### src/rtl/axis_uart_tx_arbiter.sv
// Round-robin arbiter sharing the UART bridge TX input between N_PORTS AXI-Stream requesters.
// A grant lasts until TLAST or MAX_BURST beats; winning beats pass through a 1-deep output register.
module axis_uart_tx_arbiter #(
  parameter int unsigned N_PORTS   = 4,
  parameter int unsigned N_BYTES   = 32,
  parameter int unsigned MAX_BURST = 16,
  localparam int unsigned DW       = N_BYTES * 8,
  localparam int unsigned IdW      = $clog2(N_PORTS),
  localparam int unsigned CntW     = $clog2(MAX_BURST + 1)
) (
  input  logic                    clk,
  input  logic                    reset,
  input  logic [N_PORTS*DW-1:0]   S_AXIS_TDATA,
  input  logic [N_PORTS-1:0]      S_AXIS_TVALID,
  input  logic [N_PORTS-1:0]      S_AXIS_TLAST,
  output logic [N_PORTS-1:0]      S_AXIS_TREADY,
  output logic [DW-1:0]           M_AXIS_TDATA,
  output logic [IdW-1:0]          M_AXIS_TID,
  output logic                    M_AXIS_TLAST,
  output logic                    M_AXIS_TVALID,
  input  logic                    M_AXIS_TREADY
);

  typedef enum logic [0:0] {StIdle, StGrant} state_e;

  state_e          state_q, state_d;
  logic [IdW-1:0]  grant_q, grant_d;
  logic [IdW-1:0]  rr_ptr_q, rr_ptr_d;
  logic [CntW-1:0] beat_cnt_q, beat_cnt_d;

  logic [DW-1:0]   out_data_q;
  logic [IdW-1:0]  out_id_q;
  logic            out_last_q;
  logic            out_valid_q;

  logic [DW-1:0]   sel_data;
  logic            sel_last;
  logic            sel_valid;
  logic            out_free;
  logic            accept;
  logic [IdW-1:0]  pick;
  logic [IdW-1:0]  cand;
  logic            found;

  function automatic logic [IdW-1:0] wrap_inc(input logic [IdW-1:0] v);
    return (v == IdW'(N_PORTS - 1)) ? '0 : v + IdW'(1);
  endfunction

  // Cyclic search for the first requester at or after rr_ptr.
  always_comb begin
    pick  = '0;
    found = 1'b0;
    cand  = rr_ptr_q;
    for (int unsigned i = 0; i < N_PORTS; i++) begin
      if (!found && S_AXIS_TVALID[cand]) begin
        pick  = cand;
        found = 1'b1;
      end
      cand = wrap_inc(cand);
    end
  end

  assign out_free = !out_valid_q || M_AXIS_TREADY;

  always_comb begin
    sel_data      = '0;
    sel_last      = 1'b0;
    sel_valid     = 1'b0;
    S_AXIS_TREADY = '0;
    for (int unsigned i = 0; i < N_PORTS; i++) begin
      if (grant_q == IdW'(i)) begin
        sel_data         = S_AXIS_TDATA[i*DW +: DW];
        sel_last         = S_AXIS_TLAST[i];
        sel_valid        = S_AXIS_TVALID[i];
        S_AXIS_TREADY[i] = (state_q == StGrant) && out_free;
      end
    end
  end

  assign accept = (state_q == StGrant) && sel_valid && out_free;

  always_comb begin
    state_d    = state_q;
    grant_d    = grant_q;
    rr_ptr_d   = rr_ptr_q;
    beat_cnt_d = beat_cnt_q;
    unique case (state_q)
      StIdle: begin
        if (|S_AXIS_TVALID) begin
          grant_d    = pick;
          beat_cnt_d = '0;
          state_d    = StGrant;
        end
      end
      StGrant: begin
        if (accept) begin
          beat_cnt_d = beat_cnt_q + CntW'(1);
          if (sel_last || beat_cnt_q == CntW'(MAX_BURST - 1)) begin
            state_d  = StIdle;
            rr_ptr_d = wrap_inc(grant_q);
          end
        end
      end
      default: state_d = StIdle;
    endcase
  end

  always_ff @(posedge clk) begin
    if (reset) begin
      state_q    <= StIdle;
      grant_q    <= '0;
      rr_ptr_q   <= '0;
      beat_cnt_q <= '0;
    end else begin
      state_q    <= state_d;
      grant_q    <= grant_d;
      rr_ptr_q   <= rr_ptr_d;
      beat_cnt_q <= beat_cnt_d;
    end
  end

  // Accepting and draining in one cycle reloads the register, keeping full throughput.
  always_ff @(posedge clk) begin
    if (reset) begin
      out_data_q  <= '0;
      out_id_q    <= '0;
      out_last_q  <= 1'b0;
      out_valid_q <= 1'b0;
    end else if (accept) begin
      out_data_q  <= sel_data;
      out_id_q    <= grant_q;
      out_last_q  <= sel_last;
      out_valid_q <= 1'b1;
    end else if (M_AXIS_TREADY && out_valid_q) begin
      out_valid_q <= 1'b0;
    end
  end

  assign M_AXIS_TDATA  = out_data_q;
  assign M_AXIS_TID    = out_id_q;
  assign M_AXIS_TLAST  = out_last_q;
  assign M_AXIS_TVALID = out_valid_q;

endmodule
### config.mk
export PLATFORM = ihp-sg13g2
export DESIGN_NAME = axis_uart_tx_arbiter
export DESIGN_NICKNAME = d
export VERILOG_FILES = /design/src/rtl/axis_uart_tx_arbiter.sv
export SDC_FILE = /design/constraint.sdc
export NUM_CORES = 1
export LEC_CHECK = 0
export BUFFER_PORTS_ARGS = -buffer_cell sg13g2_buf_1
export CAP_MARGIN = 5
export CORE_AREA = 18 18 424 427
export DETAILED_ROUTE_END_ITERATION = 8
export DIE_AREA = 0 0 442 445
export GPL_TIMING_DRIVEN = 0
export SETUP_SLACK_MARGIN = 0.3
export SLEW_MARGIN = 10
export SYNTH_ARGS = -nofsm -noshare
export SYNTH_HDL_FRONTEND = slang
export SYNTH_SLANG_ARGS = --single-unit
### constraint.sdc
create_clock -name clk -period 1.8 [get_ports clk]
set_clock_uncertainty 0.1 [all_clocks]
set_input_delay 0.36 -clock clk [delete_from_list [all_inputs] [get_ports clk]]
set_output_delay 0.36 -clock clk [all_outputs]
set_load 0.02 [all_outputs]
==> summary.md, run 1 <==
| Metric | Value |
|---|---|
| Gr ovfl total | 0 |
| DIE WIDTH | ~440 um |
| Drt pass-1 iters | 5 |
| Post-Syn Area | ~0.033 mm^2 |
| Hold/Removal Path Class | reg -> reg |
| Tapcells | 0 |
| Worst-path fanout max | 8 |
| CTS max path bufs | 3 |
| Routability congestion estimate from global placement | 0.703 |
| Setup Crit Path Kind | reg -> reg |
| CP required | ~1.9 ns |
| Mean Syn Cell Area | 21.4 um^2 |
| Simple-Gate Fraction of Synth Area | 0.129 |
| Synth top area share | 0.403 |
| FP Rows | 107 |
| Share of cells above drive strength 1 | 0.236 |
| Utilization after layout | 0.330 |
| CTS root buf | buf_16 |
| Clock sink count | 270 |
| Top-Level Pins | about 1300 |
| Crit path DAT | around 1.7 ns |
| MaxCap Viol Count | 0 |
| Routed wl Metal4 | 9490 um |
| Fin. Hold Viols | 0 |
| DRT antenna net count | 0 |
| Max Clock Freq | roughly 610 MHz |
| Synth area leaders | dfrbpq_1 40%, mux4_1 30%, nand2_1 11% |
| Crit path time final | about 1.6 ns |
| Largest net degree at the start of global routing | 9 |
| Most common cell in the netlist | nand2_1 |
| Syn-to-layout area delta | 64.7% |
| Setup ws final | ~0.16 ns |
| Clock latency on the worst-skew pair | between 0.2 and 0.3 ns |
| Peak supply drop | roughly 8.5 mV |
| Overall power consumption | between 20 and 25 mW |
| CTS H-tree depth | 3 |
| Initial antenna violation count | 49 |
| XOR/XNOR share of the synthesized area | 0.000442 |
| Area of the die | approximately 0.20 mm^2 |
| Port Buffers | between 1000 and 1500 |
| HPWL Detailed | ~170000 um |
| RSZ-0062 raised after global routing | true |
| Vias in the first global route | 21104 |
| Slew headroom | 0.858 |
| Num CTS Buffers | 43 |
| Final period util | 0.909 |
| Pins over their slew limit | 0 |
| Total Routing Usage GR | 0.118 |
| Worst setup SP type | flip-flop |
| Syn. warnings | 1 |
| Top_reg_cell synth | dfrbpq_1 |
| Leakage | 7300 nW |
| Most frequent cells after synthesis | 491 x nand2_1, 270 x dfrbpq_1, 258 x mux4_1, 187 x a21oi_1, 80 x a21oi_2 |
| Yosys top cell by area | dfrbpq_1 |
| Max-fanout violation count | 0 |
| Post-Route WL | 189000 um |
| Setup violators final | 0 |
| Status | complete, no violations |
| Distinct cells, synth | 33 |
| Final Cell Area | between 0.05 and 0.06 mm^2 |
| Main combinational cell family by area after synthesis | multiplexers |
| Starting Density | 0.200 |
| 1st-iter DRT viols | about 1800 |
| Metal3 WL | 87500 um |
| Synth Register Bits | between 200 and 300 |
| Compound-Gate Fraction of Synth Area | 0.0910 |
| CTS tree | built |
| Routed WL per cell | approximately 56 um |
| Slew @ Worst Pin | around 0.36 ns |
| Pwr/cell area | between 300 and 400 mW/mm^2 |
| Hold_buf cts | 0 |
| Die Ht | 445 um |
| Hold WS | between 0.15 and 0.2 ns |
| Nets@finish | 4421 |
| Vias | approximately 21000 |
| Number of fillers in the final layout | ~11000 |
| Placed Instance Area | roughly 0.045 mm^2 |
| Synth Instances | roughly 1500 |
| Vias per std cell | between 6 and 7 |
| First-pass GRT wire length | approximately 240000 um |
| Reg clk slew, reported paths | around 0.030 ns |
| Post-synthesis sequential area ratio | 0.403 |
| CP Capture Type | flip-flop |
| Core area | roughly 0.16 mm^2 |
| Mux contribution to synthesized area | 0.300 |
| Routed Metal2 length | ~90000 um |
| Post-Place Worst Slack | -1.32 ns |
| DRC | 0 |
-- registers in the layout, summed over array words and instances (netlist names) --
register / cells
state_q: 1
M_AXIS_TVALID: 1
rr_ptr_q: 2
M_AXIS_TDATA: 256
M_AXIS_TID: 2
beat_cnt_q: 5
grant_q: 2
M_AXIS_TLAST: 1
-- routing by layer --
| layer | GRT usage | share of wire |
|---|---|---|
| Metal5 | 0.00141 | 0.0048 |
| Metal4 | 0.0131 | 0.050 |
| Metal3 | 0.199 | 0.46 |
| Metal2 | 0.268 | 0.48 |
-- path summary, 6_finish.rpt --
kind                            cells after the start            start  slack, ns           endpoint
worst max register to register                     14       grant_q[0]       0.16  M_AXIS_TDATA[182]
worst min-delay path                                2  M_AXIS_TDATA[2]       0.19    M_AXIS_TDATA[2]
worst max-delay path                               14       grant_q[0]       0.16  M_AXIS_TDATA[182]
worst min register to register                      2  M_AXIS_TDATA[2]       0.19    M_AXIS_TDATA[2]
-- power breakdown --
part	total (mW)	switching (mW)	internal (mW)
clock	6.13	2.16	3.96
combinational	5.66	2.62	3.04
sequential	8.87	0.172	8.70
total	20.7	4.96	15.7
-- metrics by stage --
step / TNS [ns] / cells
after CTS: 0 / 3356
after global placement: -0.492 / 3098
after detailed placement: -163.40 / 3239
after floorplan: 0 / 1805
final: 0 / 3402
after global routing: 0 / 3402
-- layout make-up --
cell class	count	area [um^2]	share of cell area
Multi-Input combinational cell	1100	18500	0.343
Timing Repair Buffer	1536	14800	0.273
Sequential cell	270	13200	0.245
Buffer	160	3230	0.0597
Clock buffer	49	2220	0.0411
Tie cell	270	1960	0.0362
Antenna cell	11	59.9	0.00111
Inverter	5	41.7	0.000772
Clock inverter	1	7.26	0.000134
-- cells in the final DEF (no fill, tap or decap), types with 2 or more instances in the layout --
cell type	instances
nand2_1	272
mux2_1	2
inv_2	2
antennanp	11
nor2_1	9
dfrbpq_1	269
or3_1	2
nor2_2	2
nor2b_1	3
and3_1	2
buf_4	52
and2_1	3
mux4_1	258
buf_1	1395
buf_16	156
nand4_1	2
nor3_2	4
nand3_1	3
a21oi_2	190
a21oi_1	77
inv_1	3
buf_2	73
o21ai_1	12
tiehi	270
buf_8	69
nand2_2	249
-- cell families after synthesis --
| kind of cell | after synthesis |
|---|---|
| buffers and inverters | 165 |
| multiplexers | 260 |
| XOR/XNOR | 1 |
| flip-flops | 270 |
| AND/OR/NAND/NOR | 558 |
| other | 1 |
| AO/OA/AOI/OAI | 281 |
-- timing repair --
| item | 4_1_cts | 5_1_grt |
|---|---|---|
| pin swaps | 44 | 105 |
| gates resized for setup | 502 | 312 |
| setup endpoints to repair | 271 | 267 |
| setup buffers | 67 | 35 |
| endpoints found under the hold margin | 0 | 0 |
-- worst max-delay path: stages (launching register included) --
cell	delay, ns
dfrbpq_1	0.18
buf_8	0.08
mux4_1	0.22
buf_1	0.07
nand3_1	0.04
buf_2	0.11
buf_8	0.08
buf_16	0.06
buf_2	0.09
buf_16	0.08
buf_16	0.07
buf_4	0.10
buf_8	0.09
nand2_1	0.06
a21oi_1	0.08
Note: power is estimated with default switching activity, not from simulation.
==> inputs of run 2 (changes only) <==
--- a/config.mk
+++ b/config.mk
@@ -7,10 +7,13 @@
 export LEC_CHECK = 0
 export BUFFER_PORTS_ARGS = -buffer_cell sg13g2_buf_1
 export CAP_MARGIN = 5
-export CORE_AREA = 18 18 424 427
+export CELL_PAD_IN_SITES_DETAIL_PLACEMENT = 2
+export CELL_PAD_IN_SITES_GLOBAL_PLACEMENT = 2
+export CORE_AREA = 18 18 428 431
 export DETAILED_ROUTE_END_ITERATION = 8
-export DIE_AREA = 0 0 442 445
+export DIE_AREA = 0 0 446 449
 export GPL_TIMING_DRIVEN = 0
+export PLACE_DENSITY_LB_ADDON = 0.1
 export SETUP_SLACK_MARGIN = 0.3
 export SLEW_MARGIN = 10
 export SYNTH_ARGS = -nofsm -noshare
==> run 2 against run 1 <==
Critical path depth down 1; clock power down 1%; register-to-register slack better by 0.07 ns; sequential share of layout area down 0.071 points; combinational power about the same; largest power group unchanged.
==> summary.md, run 2 (synthesized netlist as in run 1, its figures left out) <==
| Metric | Value |
|---|---|
| TNS Setup | 0 ns |
| Starting Density | 0.195 |
| Drt pass-1 iters | 4 |
| Commonest cells after routing, fill and taps aside | 1386 x buf_1, 270 x tiehi, 269 x dfrbpq_1, 264 x nand2_1, 258 x mux4_1 |
| Critical Path Slowest Stage Cell | mux4_1 |
| Pwr/cell area | ~380 mW/mm^2 |
| Pins over their slew limit | 0 |
| DIE WIDTH | roughly 450 um |
| Routed wl Metal4 | 1310 um |
| Setup Crit Path Kind | reg -> reg |
| Top-Level Pins | around 1300 |
| CTS max path bufs | 3 |
| Slew @ Worst Pin | 0.302 ns |
| Routed WL per cell | roughly 50 um |
| Fin. Hold Viols | 0 |
| Utilization after layout | 0.322 |
| DRT antenna net count | 0 |
| Nets@finish | 4400 |
| CP Capture Type | flip-flop |
| DRC | 0 |
| Slew headroom | 0.880 |
| CTS root buf | buf_16 |
| Post-Route WL | between 150000 and 200000 um |
| Core area | between 0.15 and 0.2 mm^2 |
| Metal3 WL | ~81000 um |
| Leakage | between 7000 and 8000 nW |
| MaxCap Viol Count | 0 |
| Routability congestion estimate from global placement | between 0.6 and 0.7 |
| 1st-iter DRT viols | 685 |
| CTS tree | built |
| Tapcells | 0 |
| Port Buffers | approximately 1300 |
| Crit-path most repeated cell | buf_16 |
| Hold WS | 0.190 ns |
| Crit path time final | 1.57 ns |
| Crit path cell chain | buf_8, mux4_1, and3_2, buf_8, buf_16, buf_16, buf_16, buf_16, buf_16, buf_16, buf_16, nand2_2, a21oi_2 |
| Setup violators final | 0 |
| Worst-path fanout max | 8 |
| Commonest non-fill, non-tap cell in the layout | buf_1 |
| Clock sink count | 270 |
| Crit path DAT | 1.63 ns |
| FP Rows | 109 |
| First-pass GRT wire length | 221000 um |
| Worst setup SP type | flip-flop |
| RSZ-0062 raised after global routing | true |
| Vias in the first global route | ~21000 |
| HPWL Detailed | 149000 um |
| Initial antenna violation count | 19 |
| Placed Instance Area | 0.0452 mm^2 |
| Area of the die | about 0.20 mm^2 |
| Vias | 18708 |
| Largest net degree at the start of global routing | 9 |
| Finished Layout Cells | around 3400 |
| Max FFs per register | roughly 260 |
| Final period util | 0.873 |
| Max Clock Freq | around 640 MHz |
| Reg clk slew, reported paths | about 0.03 ns |
| Post-Place Worst Slack | -1.32 ns |
| Total Routing Usage GR | 0.105 |
| Gr ovfl total | 0 |
| Placed Cells incl. Taps | 3239 |
| Crit path largest cell delay | 0.21 ns |
| Hold_buf cts | 0 |
| Peak supply drop | between 7 and 8 mV |
| Syn-to-layout area delta | 65.2% |
| Num CTS Buffers | between 40 and 50 |
| Status | complete, no violations |
| Number of fillers in the final layout | 11635 |
| Clock latency on the worst-skew pair | about 0.29 ns |
| Die Ht | 449 um |
| Max-fanout violation count | 0 |
| Hold/Removal Path Class | reg -> reg |
| Setup ws final | ~0.23 ns |
| Routed Metal2 length | 87300 um |
| CTS H-tree depth | 3 |
| Final Cell Area | ~0.054 mm^2 |
| Share of cells above drive strength 1 | 0.230 |
| Vias per std cell | between 5 and 6 |
| Overall power consumption | slightly above 20 mW |
| CP required | between 1.5 and 2 ns |
==> run 2: cell count changes in the layout (fill, tap and decap cells not counted), sizes merged <==
cell	change
buf	-21
antennanp	-6
==> run 2: final cells by class <==
cell class                 instances  area (um^2)  area share
antenna                            5         27.2    0.000502
buffer                           160         3510      0.0646
clock buffer                      49         2220      0.0410
clock inverter                     1         7.26    0.000134
inverter                           5         52.6    0.000970
multi-input combinational       1100        18500       0.340
sequential                       270        13200       0.244
tie                              270         1960      0.0361
timing repair buffer            1515        14800       0.273
==> run 2: worst paths after layout <==
| kind | startpoint | endpoint | slack [ns] | cells after the start |
|---|---|---|---|---|
| worst min-delay path | M_AXIS_TDATA[221] | M_AXIS_TDATA[221] | 0.19 | 2 |
| worst min register to register | M_AXIS_TDATA[221] | M_AXIS_TDATA[221] | 0.19 | 2 |
| worst max register to register | grant_q[0] | M_AXIS_TDATA[161] | 0.23 | 13 |
| worst max-delay path | grant_q[0] | M_AXIS_TDATA[161] | 0.23 | 13 |
==> run 2: metal layers <==
layer	global-route usage	vias to the layer above	part of all wire
Metal2	0.242	8998	0.52
Metal4	0.000411	14	0.0077
Metal1	-	9537	-
Metal3	0.181	159	0.48
Metal5	0	-	0.00055
==> run 2: repair_timing <==
action	CTS	global route
pin swaps	26	70
resized for setup	435	415
endpoints found under the setup margin	272	263
setup buffers	44	37
==> run 2: report_power, final <==
part / internal (mW) / switching [mW]
Clock: 3.96 / 2.10
Combinational: 3.09 / 2.58
Sequential: 8.70 / 0.146
Total: 15.8 / 4.83
==> run 2: critical path: cells and delay by family (launching register included) <==
kind	cells	cell delay (ns)
AOI/OAI and AO/OA	1	0.06
and+or+nand+nor	2	0.21
muxes	1	0.21
DFF	1	0.18
buffers and inverters	9	0.68
